===== src/rtl/serial_subtractor_pkg.sv =====
// Shared types and helpers for the bit-serial subtractor: FSM state encoding and counter sizing.
package serial_subtractor_pkg;

    typedef enum logic [1:0] {
        StIdle = 2'd0,
        StRun  = 2'd1,
        StDone = 2'd2
    } state_e;

    // Counter must hold values 0..width, hence clog2(width+1).
    function automatic int unsigned cnt_width(input int unsigned width);
        return $clog2(width + 1);
    endfunction

endpackage


===== src/rtl/serial_subtractor_full_subtractor_cell.sv =====
// One-bit full subtractor built from two half-subtractor stages whose borrows are ORed.
module full_subtractor_cell (
    input  logic x,
    input  logic y,
    input  logic bin,
    output logic d,
    output logic bout
);

    logic d1;
    logic b1;
    logic b2;

    // First stage: x - y; second stage: (x - y) - bin.
    always_comb begin
        d1   = x ^ y;
        b1   = ~x & y;
        d    = d1 ^ bin;
        b2   = ~d1 & bin;
        bout = b1 | b2;
    end

endmodule


===== src/rtl/serial_subtractor.sv =====
// Bit-serial unsigned subtractor with valid/ready handshake, LSB first, one bit per cycle.
// Optional macro SERIAL_SUBTRACTOR_OVERFLOW_EN adds a two's-complement overflow output.
module serial_subtractor
    import serial_subtractor_pkg::*;
#(
    parameter int unsigned WIDTH = 8
) (
    input  logic             clock,
    input  logic             reset,
    input  logic             in_valid,
    output logic             in_ready,
    input  logic [WIDTH-1:0] a,
    input  logic [WIDTH-1:0] b,
    output logic             out_valid,
    input  logic             out_ready,
    output logic [WIDTH-1:0] diff,
    output logic             borrow_out,
`ifdef SERIAL_SUBTRACTOR_OVERFLOW_EN
    output logic             overflow,
`endif
    output logic             busy
);

    localparam int unsigned CntW = cnt_width(WIDTH);

    state_e            state_q, state_d;
    logic [WIDTH-1:0]  a_sh_q, b_sh_q, diff_q;
    logic              borrow_q;
    logic [CntW-1:0]   cnt_q;
    logic              accept;
    logic              last_bit;
    logic              d_bit;
    logic              bout_bit;

    assign accept   = in_valid & in_ready;
    assign last_bit = (cnt_q == CntW'(WIDTH - 1));

    always_ff @(posedge clock or posedge reset) begin
        if (reset) begin
            state_q <= StIdle;
        end else begin
            state_q <= state_d;
        end
    end

    always_comb begin
        state_d = state_q;
        unique case (state_q)
            StIdle:  if (in_valid)  state_d = StRun;
            StRun:   if (last_bit)  state_d = StDone;
            StDone:  if (out_ready) state_d = StIdle;
            default: state_d = StIdle;
        endcase
    end

    always_comb begin
        in_ready  = (state_q == StIdle);
        out_valid = (state_q == StDone);
        busy      = (state_q == StRun) || (state_q == StDone);
    end

    full_subtractor_cell u_cell (
        .x    (a_sh_q[0]),
        .y    (b_sh_q[0]),
        .bin  (borrow_q),
        .d    (d_bit),
        .bout (bout_bit)
    );

    // Operands shift right; result bits enter at the MSB so diff is aligned after WIDTH steps.
    always_ff @(posedge clock or posedge reset) begin
        if (reset) begin
            a_sh_q   <= '0;
            b_sh_q   <= '0;
            diff_q   <= '0;
            borrow_q <= 1'b0;
            cnt_q    <= '0;
        end else if (accept) begin
            a_sh_q   <= a;
            b_sh_q   <= b;
            borrow_q <= 1'b0;
            cnt_q    <= '0;
        end else if (state_q == StRun) begin
            a_sh_q   <= a_sh_q >> 1;
            b_sh_q   <= b_sh_q >> 1;
            diff_q   <= {d_bit, diff_q[WIDTH-1:1]};
            borrow_q <= bout_bit;
            cnt_q    <= cnt_q + CntW'(1);
        end
    end

    assign diff       = diff_q;
    assign borrow_out = borrow_q;

`ifdef SERIAL_SUBTRACTOR_OVERFLOW_EN
    // Operand MSBs are shifted out during RUN, so keep them for the overflow test.
    logic a_msb_q, b_msb_q;

    always_ff @(posedge clock or posedge reset) begin
        if (reset) begin
            a_msb_q <= 1'b0;
            b_msb_q <= 1'b0;
        end else if (accept) begin
            a_msb_q <= a[WIDTH-1];
            b_msb_q <= b[WIDTH-1];
        end
    end

    assign overflow = (a_msb_q ^ b_msb_q) & (diff_q[WIDTH-1] ^ a_msb_q);
`endif

endmodule


===== config.mk =====
export PLATFORM = ihp-sg13g2
export DESIGN_NAME = serial_subtractor
export DESIGN_NICKNAME = d
export VERILOG_FILES = /design/src/rtl/serial_subtractor_pkg.sv /design/src/rtl/serial_subtractor_full_subtractor_cell.sv /design/src/rtl/serial_subtractor.sv
export SDC_FILE = /design/constraint.sdc
export NUM_CORES = 1
export LEC_CHECK = 0
export BUFFER_PORTS_ARGS = -buffer_cell sg13g2_buf_2
export CORE_MARGIN = 17
export CORE_UTILIZATION = 53
export DETAILED_ROUTE_END_ITERATION = 6
export GPL_TIMING_DRIVEN = 0
export HOLD_SLACK_MARGIN = 0.02
export PLACE_DENSITY = 0.83
export SLEW_MARGIN = 25
export SYNTH_ARGS = -nofsm -noshare
export SYNTH_HDL_FRONTEND = slang
export SYNTH_SLANG_ARGS = --single-unit
export TNS_END_PERCENT = 5

===== constraint.sdc =====
create_clock -name clock -period 1.6 [get_ports clock]
set_clock_uncertainty 0.2 [all_clocks]
set_input_delay 0.32 -clock clock [delete_from_list [all_inputs] [get_ports clock]]
set_output_delay 0.32 -clock clock [all_outputs]
set_load 0.02 [all_outputs]

==> results of run 1 <==
-- power groups by stage --
stage | Sequential, mW | Clock [mW] | Combinational, mW
floorplan | 1.69 | 0 | 0.502
global placement | 1.65 | 0 | 0.748
detailed placement | 1.67 | 0 | 0.798
CTS | 1.66 | 0.283 | 0.803
global route | 1.68 | 0.314 | 0.876
finish | 1.65 | 0.276 | 0.797
-- placed cells by master (no fill, tap or decap) --
cell and count:
a21o_1 1, a21oi_1 1, a22oi_1 14, and2_1 1, buf_1 9, buf_2 42
buf_4 1, buf_8 3, dfrbpq_1 31, dlygate4sd3_1 1, inv_1 4, mux2_1 8
nand2_1 38, nand2b_1 2, nand2b_2 1, nand3_1 3, nor2_1 3, nor2_2 1
nor2b_1 2, nor2b_2 1, o21ai_1 8, or2_1 1, xnor2_1 1, xor2_1 1
-- tightest hold or removal path, delay by kind of cell --
kind / cells / cell delay, ps
AO/OA/AOI/OAI: 1 / 40
AND/OR/NAND/NOR: 1 / 30
buffers and inverters: 1 / 60
-- area by class of cell --
class / count / area, um2 / area share (%)
flip-flops and latches: 31 / 1519 / 51.89
plain buffers: 6 / 103.4 / 3.534
inverters: 3 / 16.33 / 0.5580
multi-input cells: 87 / 838.3 / 28.64
repair buffers: 41 / 362.9 / 12.40
clock buffers: 9 / 81.65 / 2.790
clock inverters: 1 / 5.443 / 0.1860
-- state kept, by name, summed over array words and instances (netlist names) --
register    count
a_sh_q          8
b_sh_q          8
borrow_out      1
cnt_q           4
diff            8
state_q         2
-- how the worst max path moves through the flow --
stage | startpoint | to
4_1_cts | state_q[0]$_DFFE_PP0P_ | b_sh_q[1]$_DFFE_PP0P_
3_5_place_dp | in_valid | b_sh_q[1]$_DFFE_PP0P_
3_3_place_gp | reset | a_sh_q[5]$_DFFE_PP0P_
2_1_floorplan | reset | a_sh_q[0]$_DFFE_PP0P_
6_report | state_q[0]$_DFFE_PP0P_ | b_sh_q[1]$_DFFE_PP0P_
5_1_grt | state_q[0]$_DFFE_PP0P_ | b_sh_q[1]$_DFFE_PP0P_
-- layer usage --
| layer | global-route usage, % | vias to the layer above |
|---|---|---|
| Metal1 | - | 554 |
| Metal4 | 0 | 0 |
| Metal3 | 9.524 | 4 |
| Metal5 | 0 | - |
| Metal2 | 16.01 | 486 |
-- cell families (layout without fill, tap and decap cells) --
family / after synthesis / in the layout / share of synthesized area, %
and+or+nand+nor: 53 / 53 / 16.85
DFF: 31 / 31 / 61.33
xor gates and xnor gates: 2 / 2 / 1.172
buffers and inverters: 9 / 60 / 4.836
AOI/OAI and AO/OA: 24 / 24 / 9.944
muxes: 8 / 8 / 5.862
-- stage by stage --
step,setup slack [ps],hold WS [ps],std cells,area [um2]
after floorplan,336.0,65.70,127,2477
after global placement,98.43,74.63,158,2758
after detailed placement,81.70,81.01,167,2823
after CTS,125.0,38.96,177,2910
after global routing,32.53,24.67,178,2927
final,145.8,47.27,178,2927
==> key figures, run 1 <==
Pwr
  – Switch share: 25.76%
  – Internal power: 2.025 mW
  – Power Total: 2.727 mW
  – Maximum VDD drop: 5082 uV
  – Clock power share: 10.1%
  – P_sw: 0.7026 mW
  – PwrDens: 931.9 nW/um2
  – Reg power frac: 60.6%
  – Gate power share: 29.2%
  – Leakage Power: 106.1 nW

Worst setup path
  – Bufs and invs on worst path: 4
  – Critical-path top delay cell: dfrbpq_1
  – Crit path DAT: 1370 ps
  – CP cell instances: nor2_2 -> and2_1 -> buf_8 -> buf_1 -> buf_8 -> buf_1 -> a22oi_1 -> nand2_1
  – CP Launch Type: register
  – Levels on crit path: 8
  – Worst R2R Start: state_q[0]$_DFFE_PP0P_
  – Worst R2R Path Depth: 8
  – Top Family by Delay on Critical Path: buffers and inverters
  – CP endpoint kind: register
  – Worst path max stage delay: 230 ps
  – Largest fanout on the critical path: 8
  – CP Data Required Time: 1510 ps
  – Crit Path Class: reg2reg
  – Worst R2R End: b_sh_q[1]$_DFFE_PP0P_
  – Reg2reg setup slack: 150 ps

Detailed routing
  – Wire length per cell: 24.06 um
  – Metal4 WL: 23 um
  – Highest metal used: Metal4
  – Drt pass-1 iters: 4
  – Final WL: 4.282 mm
  – WL Metal3: 1.924 mm
  – Drt drc: 0
  – Vias: 1044
  – Wire length on Metal2: 2.334 mm
  – Vias per cell: 5.865
  – Antenna-violating nets left: 0
  – First DRT Iteration DRCs: 78

Clock tree
  – Clock latency on the worst-skew pair: 230 ps
  – Clk sinks: 31
  – TritonCTS buffer count: 9
  – Post-CTS Setup Bufs: 0
  – CTS Root Cell: buf_2
  – Post-CTS sizing: 0
  – Clock buffer depth: 2
  – Clock Pin Slew Worst Setup and Hold Paths: 50 ps
  – CTS tree: built
  – H-tree depth: 3
  – Hold-fix buffers at CTS: 0

Logic synthesis
  – Syn. warnings: 1
  – Post-synth cell types: 22
  – Synth top area cells: dfrbpq_1 61%, nand2_1 11%, a22oi_1 6.1%
  – Syn Area/Cell: 19.50 um2
  – Cell taking the most area after synthesis: dfrbpq_1
  – Leading post-synthesis cells by instance count: 38 x nand2_1, 31 x dfrbpq_1, 14 x a22oi_1
  – Most common cell in the netlist: nand2_1
  – Synthesized flop and latch total: 31
  – Sequential share of the synthesized area: 61.33%
  – Ys flop type: dfrbpq_1
  – Post-Synthesis Cells: 127
  – Cell area after synthesis: 2477 um2
  – Synth top area share: 61.33%
  – Post-Syn Nets: 147

Floorplan
  – Die Y-Extent: 102.4 um
  – Row count: 17
  – Core Region: 4349 um2
  – # IOs: 32
  – Die W: 102.4 um
  – Die area: 10480 um2
  – Tap cell count: 0
  – Starting Density: 56.95%

Worst hold path
  – Hold Path End: b_sh_q[7]$_DFFE_PP0P_
  – Worst Hold Class: in2reg
  – Hold depth: 3
  – Min-delay src: b[7]

Timing
  – Slew Viols, Final: 0
  – Fmax: 0.6877 GHz
  – Period utilization: 90.89%
  – Worst-Margin Slew: 229.7 ps
  – Setup TNS: 0 ps
  – Slew margin rel.: 90.84%
  – Min Tclk post-route: 1454 ps
  – Pins over their fanout limit: 0
  – RSZ-0062 raised after global routing: no
  – Final setup violation count: 0
  – Final Hold Fails: 0

Run
  – Maxcap violations: 0

Finish
  – Ant diodes: 0
  – Post-layout util: 67.29%
  – Area Overhead vs Synth: 18.17%
  – Fill count: 217
  – Fraction of layout cells with a size suffix above 1: 27.53%
  – NumNets Final: 199

Global route
  – Largest net degree at the start of global routing: 9
  – All-Layer GR Usage: 6.168%
  – Vias in the first global route: 1147
  – Total grt overflow: 0
  – Initial antenna violation count: 0
  – First-pass GRT wire length: 6.969 mm

Place
  – Placer Congestion: 0.4836
  – HPWL after detailed placement: 3.262 mm
  – PortBufs: 31

Outcome
  – Outcome: finished clean
Power figures use the tool's default switching activity.
==> run 2: changes to the inputs <==
--- a/config.mk
+++ b/config.mk
@@ -6,8 +6,10 @@
 export NUM_CORES = 1
 export LEC_CHECK = 0
 export BUFFER_PORTS_ARGS = -buffer_cell sg13g2_buf_2
+export CELL_PAD_IN_SITES_DETAIL_PLACEMENT = 0
+export CELL_PAD_IN_SITES_GLOBAL_PLACEMENT = 1
 export CORE_MARGIN = 17
-export CORE_UTILIZATION = 53
+export CORE_UTILIZATION = 43
 export DETAILED_ROUTE_END_ITERATION = 6
 export GPL_TIMING_DRIVEN = 0
 export HOLD_SLACK_MARGIN = 0.02
==> run 2 against run 1 <==
Net effect: sequential share of layout area shrank 0.98 points; setup slack gained 8.0 ps; sequential cell count is the same; via count is essentially flat; critical endpoint is now b_sh_q[7]$_DFFE_PP0P_; critical path depth is the same; combinational power shrank 2%.
==> key figures, run 2 (synthesized netlist as in run 1, its figures left out) <==
Outcome
  – Outcome: finished clean (unchanged)

Detailed routing
  – Final WL: 4.259 mm (was 4.282 mm)
  – Vias: 1043 (was 1044)
  – Wire length per cell: 23.79 um (was 24.06 um)
  – First DRT Iteration DRCs: 77 (was 78)
  – Metal4 WL: 59 um (was 23 um)
  – Drt pass-1 iters: 4 (unchanged)
  – Vias per cell: 5.827 (was 5.865)
  – WL Metal3: 1.992 mm (was 1.924 mm)
  – Antenna-violating nets left: 0 (unchanged)
  – Wire length on Metal2: 2.207 mm (was 2.334 mm)
  – Drt drc: 0 (unchanged)
  – Highest metal used: Metal4 (unchanged)

Finish
  – Fraction of layout cells with a size suffix above 1: 27.37% (was 27.53%)
  – Commonest non-fill, non-tap cells in the layout: 38 x nand2_1, 33 x buf_2, 31 x dfrbpq_1 (was 42 x buf_2, 38 x nand2_1, 31 x dfrbpq_1)
  – Area Overhead vs Synth: 20.44% (was 18.17%)
  – Finished layout cell area: 2983 um2 (was 2927 um2)
  – Multi-input gate area: 838.3 um2 (unchanged)
  – Fill count: 310 (was 217)
  – Most common cell after layout, fill and taps aside: nand2_1 (was buf_2)
  – Ant diodes: 0 (unchanged)
  – FF+latch area: 1519 um2 (unchanged)
  – Fin cells: 179 (was 178)
  – NumNets Final: 200 (was 199)

Worst setup path
  – CP Data Required Time: 1490 ps (was 1510 ps)
  – CP Launch Type: register (unchanged)
  – Worst R2R Path Depth: 8 (unchanged)
  – Worst R2R Start: state_q[0]$_DFFE_PP0P_ (unchanged)
  – CP endpoint: b_sh_q[7]$_DFFE_PP0P_ (was b_sh_q[1]$_DFFE_PP0P_)
  – Crit path DAT: 1330 ps (was 1370 ps)
  – Crit Path Class: reg2reg (unchanged)
  – CP startpoint: state_q[0]$_DFFE_PP0P_ (unchanged)
  – Reg2reg setup slack: 150 ps (about the same)
  – CP endpoint kind: register (unchanged)
  – Largest fanout on the critical path: 8 (unchanged)
  – Worst R2R End: b_sh_q[7]$_DFFE_PP0P_ (was b_sh_q[1]$_DFFE_PP0P_)

Timing
  – Pins over their fanout limit: 0 (unchanged)
  – Setup TNS: 0 ps (unchanged)
  – RSZ-0062 raised after global routing: no (unchanged)
  – Min Tclk post-route: 1446 ps (was 1454 ps)
  – Period utilization: 90.39% (was 90.89%)
  – Final setup violation count: 0 (unchanged)
  – Final Hold Fails: 0 (unchanged)
  – Worst Slack Setup Final: 153.8 ps (was 145.8 ps)
  – Slew Viols, Final: 0 (unchanged)
  – Slew margin rel.: 90.62% (was 90.84%)
  – Fmax: 0.6915 GHz (was 0.6877 GHz)
  – Worst-Margin Slew: 235.1 ps (was 229.7 ps)

Floorplan
  – Starting Density: 45.76% (was 56.95%)
  – Tap cell count: 0 (unchanged)
  – Core Region: 5412 um2 (was 4349 um2)
  – Row count: 19 (was 17)
  – Die Y-Extent: 109.9 um (was 102.4 um)
  – Die area: 12080 um2 (was 10480 um2)
  – Die W: 109.9 um (was 102.4 um)
  – # IOs: 32 (unchanged)

Global route
  – Largest net degree at the start of global routing: 9 (unchanged)
  – All-Layer GR Usage: 5.464% (was 6.168%)
  – Initial antenna violation count: 0 (unchanged)
  – First-pass GRT wire length: 6.948 mm (was 6.969 mm)
  – Vias in the first global route: 1097 (was 1147)
  – Total grt overflow: 0 (unchanged)

Pwr
  – P_sw: 0.7011 mW (was 0.7026 mW)
  – Internal power: 2.124 mW (was 2.025 mW)
  – PwrDens: 947.1 nW/um2 (was 931.9 nW/um2)
  – Power Total: 2.825 mW (was 2.727 mW)
  – Switch share: 24.81% (was 25.76%)
  – Clock power share: 13.7% (was 10.1%)
  – Reg power frac: 58.5% (was 60.6%)
  – Maximum VDD drop: 4965 uV (was 5082 uV)
  – Leakage Power: 167.7 nW (was 106.1 nW)
  – Gate power share: 27.8% (was 29.2%)

Clock tree
  – CTS Root Cell: buf_4 (was buf_2)
  – CTS tree: built (unchanged)
  – TritonCTS buffer count: 9 (unchanged)
  – H-tree depth: 3 (unchanged)
  – Post-CTS sizing: 0 (unchanged)
  – Clk sinks: 31 (unchanged)
  – Clock buffer depth: 2 (unchanged)
  – Clock Pin Slew Worst Setup and Hold Paths: 40 ps (was 50 ps)
  – Clock latency on the worst-skew pair: 220 ps (was 230 ps)

Run
  – Maxcap violations: 0 (unchanged)

Worst hold path
  – Worst Hold Class: in2reg (unchanged)

Place
  – Placer Congestion: 0.4861 (was 0.4836)
  – PortBufs: 31 (unchanged)
  – HPWL after detailed placement: 3.165 mm (was 3.262 mm)
  – Dpl cells: 168 (was 167)
  – Pre-CTS setup slack: 113.8 ps (was 81.70 ps)
  – Post-DP Area: 2830 um2 (was 2823 um2)
==> run 2: changes by cell type in the layout (fill, tap and decap cells not counted) <==
cell | previous run | this run
buf_2 | 42 | 33
buf_4 | 1 | 10
buf_1 | 9 | 10
==> run 2: worst max-delay path: stages, from the launching register on <==
cell and delay [ps]:
dfrbpq_1 220, nor2_2 90, and2_1 120, buf_8 80, buf_1 170, buf_8 120, buf_1 170, nand2_1 90
o21ai_1 50
==> run 2: repair_timing <==
item / in CTS / in global routing
endpoints found under the setup margin: 0 / 0
endpoints found under the hold margin: 0 / 1
hold buffers: 0 / 1
setup buffers: 0 / 0
==> run 2: routing by layer <==
layer,vias to the layer above,global-route usage [%]
Metal1,561,-
Metal4,0,0
Metal2,462,13.77
Metal3,20,8.728
Metal5,-,0
==> run 2: worst min-delay path by stage <==
stage | slack [ps] | to | start | depth (start not counted)
floorplan | 70 | cnt_q[3]$_DFFE_PP0P_ | cnt_q[3]$_DFFE_PP0P_ | 2
global placement | 70 | cnt_q[3]$_DFFE_PP0P_ | cnt_q[3]$_DFFE_PP0P_ | 2
detailed placement | 80 | a_sh_q[2]$_DFFE_PP0P_ | a_sh_q[2]$_DFFE_PP0P_ | 2
CTS | 40 | state_q[1]$_DFFE_PP0P_ | out_ready | 2
global route | 50 | b_sh_q[7]$_DFFE_PP0P_ | b[7] | 3
finish | 60 | a_sh_q[7]$_DFFE_PP0P_ | a[7] | 3
==> run 2: layout make-up <==
class / count / share of cell area (%)
Multi-Input combinational cell: 87 / 28.10
Clock buffer: 9 / 4.380
Buffer: 6 / 3.467
Clock inverter: 1 / 0.1825
Sequential cell: 31 / 50.91
Inverter: 3 / 0.5474
Timing Repair Buffer: 42 / 12.41
==> run 2: power by group through the flow <==
stage | clock network, mW | logic [mW] | registers [mW]
floorplan | 0 | 0.502 | 1.69
global placement | 0 | 0.758 | 1.65
detailed placement | 0 | 0.797 | 1.67
CTS | 0.393 | 0.798 | 1.66
global route | 0.435 | 0.874 | 1.69
finish | 0.387 | 0.785 | 1.65
==> run 2: metrics by stage <==
step | utilization, % | hold slack [ps]
6_report | 55.11 | 59.29
3_3_place_gp | 50.96 | 74.70
3_5_place_dp | 52.30 | 80.44
2_1_floorplan | - | 65.70
5_1_grt | 55.11 | 49.85
4_1_cts | 54.81 | 36.98
==> run 3: changes to the inputs <==
--- a/config.mk
+++ b/config.mk
@@ -5,15 +5,15 @@
 export SDC_FILE = /design/constraint.sdc
 export NUM_CORES = 1
 export LEC_CHECK = 0
-export BUFFER_PORTS_ARGS = -buffer_cell sg13g2_buf_2
 export CELL_PAD_IN_SITES_DETAIL_PLACEMENT = 0
 export CELL_PAD_IN_SITES_GLOBAL_PLACEMENT = 1
 export CORE_MARGIN = 17
-export CORE_UTILIZATION = 43
+export CORE_UTILIZATION = 48
 export DETAILED_ROUTE_END_ITERATION = 6
+export DONT_BUFFER_PORTS = 1
 export GPL_TIMING_DRIVEN = 0
 export HOLD_SLACK_MARGIN = 0.02
-export PLACE_DENSITY = 0.83
+export PLACE_DENSITY = 0.82
 export SLEW_MARGIN = 25
 export SYNTH_ARGS = -nofsm -noshare
 export SYNTH_HDL_FRONTEND = slang
==> run 3 against run 2 <==
Net effect: first-iteration DRC count decreased by 38%; critical path depth unchanged; clock-buffer cell count unchanged; register-to-register slack got worse by 30 ps; setup slack got worse by 30 ps; largest cell class unchanged; sequential share of layout area increased by 4.6 points; sequential cell count unchanged; die area decreased by 7.3%.
==> key figures, run 3 (synthesized netlist as in run 1, its figures left out) <==
Detailed routing
  – Drt drc: 0 (unchanged)
  – Vias: 942 (was 1043)
  – Antenna-violating nets left: 0 (unchanged)
  – Wire length per cell: 27.49 um (was 23.79 um)
  – First DRT Iteration DRCs: 48 (was 77)
  – Final WL: 4.124 mm (was 4.259 mm)
  – Drt pass-1 iters: 4 (unchanged)
  – Vias per cell: 6.280 (was 5.827)

Floorplan
  – Core Region: 4866 um2 (was 5412 um2)
  – Tap cell count: 0 (unchanged)
  – Starting Density: 50.89% (was 45.76%)
  – Die Y-Extent: 105.8 um (was 109.9 um)
  – Row count: 18 (was 19)
  – # IOs: 32 (unchanged)
  – Die W: 105.8 um (was 109.9 um)
  – Die area: 11200 um2 (was 12080 um2)

Worst setup path
  – Crit Path Class: reg2reg (unchanged)
  – Worst path max stage delay: 220 ps (about the same)
  – CP Data Required Time: 1480 ps (was 1490 ps)
  – Crit path DAT: 1360 ps (was 1330 ps)
  – Cell mode on critical path: buf_8
  – CP Launch Type: register (unchanged)
  – CP cell instances: nor2_2 -> and2_1 -> buf_8 -> buf_1 -> buf_8 -> buf_2 -> nand2_1 -> o21ai_1 (was nor2_2 -> and2_1 -> buf_8 -> buf_1 -> buf_8 -> buf_1 -> nand2_1 -> o21ai_1)
  – Top Family by Delay on Critical Path: buffers and inverters (unchanged)
  – CP endpoint kind: register (unchanged)
  – Largest fanout on the critical path: 8 (unchanged)
  – Bufs and invs on worst path: 4 (unchanged)
  – Critical-path top delay cell: dfrbpq_1 (unchanged)

Finish
  – Commonest non-fill, non-tap cells in the layout: 38 x nand2_1, 31 x dfrbpq_1, 14 x a22oi_1 (was 38 x nand2_1, 33 x buf_2, 31 x dfrbpq_1)
  – NumNets Final: 171 (was 200)
  – Most common cell after layout, fill and taps aside: nand2_1 (unchanged)
  – Ant diodes: 0 (unchanged)
  – Multi-input gate area: 838.3 um2 (unchanged)
  – Fraction of layout cells with a size suffix above 1: 12.67% (was 27.37%)
  – Fill count: 266 (was 310)
  – Area Overhead vs Synth: 10.48% (was 20.44%)
  – Post-layout util: 56.23% (was 55.11%)
  – FF+latch area: 1519 um2 (unchanged)

Global route
  – All-Layer GR Usage: 5.715% (was 5.464%)
  – Largest net degree at the start of global routing: 9 (unchanged)
  – Initial antenna violation count: 0 (unchanged)
  – Vias in the first global route: 1020 (was 1097)
  – Total grt overflow: 0 (unchanged)
  – First-pass GRT wire length: 6.652 mm (was 6.948 mm)

Timing
  – Slew margin rel.: 91.22% (was 90.62%)
  – Worst-Margin Slew: 220.1 ps (was 235.1 ps)
  – Final Hold Fails: 0 (unchanged)
  – Slew Viols, Final: 0 (unchanged)
  – RSZ-0062 raised after global routing: no (unchanged)
  – Fmax: 0.6773 GHz (was 0.6915 GHz)
  – Period utilization: 92.28% (was 90.39%)
  – Setup TNS: 0 ps (unchanged)
  – Pins over their fanout limit: 0 (unchanged)
  – Final setup violation count: 0 (unchanged)
  – Min Tclk post-route: 1477 ps (was 1446 ps)

Clock tree
  – CTS tree: built (unchanged)
  – Clock latency on the worst-skew pair: 220 ps (about the same)
  – Clock Pin Slew Worst Setup and Hold Paths: 40 ps (about the same)
  – Clk sinks: 31 (unchanged)
  – TritonCTS buffer count: 9 (unchanged)
  – CTS Root Cell: buf_4 (unchanged)
  – H-tree depth: 3 (unchanged)
  – Clock buffer depth: 2 (unchanged)

Pwr
  – Maximum VDD drop: 5241 uV (was 4965 uV)
  – PwrDens: 997.6 nW/um2 (was 947.1 nW/um2)
  – Leakage Power: 148.7 nW (was 167.7 nW)

Place
  – Placer Congestion: 0.4885 (was 0.4861)
  – HPWL after detailed placement: 3.153 mm (was 3.165 mm)
  – PortBufs: 0 (was 31)

Worst hold path
  – Worst Hold Class: in2reg (unchanged)

Run
  – Maxcap violations: 0 (unchanged)

Outcome
  – Outcome: finished clean (unchanged)
[run 3: cell count changes in the layout (fill, tap and decap cells not counted)]
cell / delta
buf_2: -30
dlygate4sd3_1: +2
buf_1: -1
[run 3: area by class of cell]
cell class                 count  share of cell area (%)
buffer                         6                   3.780
clock buffer                   9                   4.775
clock inverter                 1                  0.1989
inverter                       3                  0.5968
multi-input combinational     87                   30.64
sequential                    31                   55.50
timing repair buffer          13                   4.509
[run 3: timing repair]
action | in CTS | in global routing
setup endpoints to repair | 0 | 6
endpoints found under the hold margin | 2 | 1
resized for setup | 0 | 1
hold buffers | 2 | 1
setup buffers | 0 | 0
[run 3: per-layer routing]
layer   GRT usage [%]  routed length, um  up-vias
Metal1              -                  -      500
Metal2          15.24               2358      434
Metal3          8.444               1736        8
Metal4              0                 28        0
Metal5              0                  0        -
[run 3: report_power, final]
group / total [mW] / internal [mW] / switching [mW]
logic: 0.619 / 0.326 / 0.292
clock network: 0.382 / 0.207 / 0.175
registers: 1.73 / 1.52 / 0.211
[run 3: path summary, 6_finish.rpt]
path	start	end	slack (ps)	cells after the start
max in group asynchronous	reset	b_sh_q[4]$_DFFE_PP0P_	460	4
min reg2reg	b_sh_q[1]$_DFFE_PP0P_	b_sh_q[1]$_DFFE_PP0P_	90	2
max reg2reg	state_q[0]$_DFFE_PP0P_	b_sh_q[7]$_DFFE_PP0P_	120	8
max	state_q[0]$_DFFE_PP0P_	b_sh_q[7]$_DFFE_PP0P_	120	8
min in group asynchronous	reset	a_sh_q[7]$_DFFE_PP0P_	200	2
min	b[7]	b_sh_q[7]$_DFFE_PP0P_	30	2
[run 3: stage by stage]
step	power, mW	setup WS (ps)	cell area, um2	instances	hold slack (ps)
4_1_cts	2.754	39.06	2718	149	22.39
3_3_place_gp	2.309	161.3	2477	127	74.86
6_report	2.730	123.5	2736	150	27.03
3_5_place_dp	2.367	60.12	2549	137	82.38
2_1_floorplan	2.195	336.0	2477	127	65.70
5_1_grt	2.884	20.77	2736	150	20.87
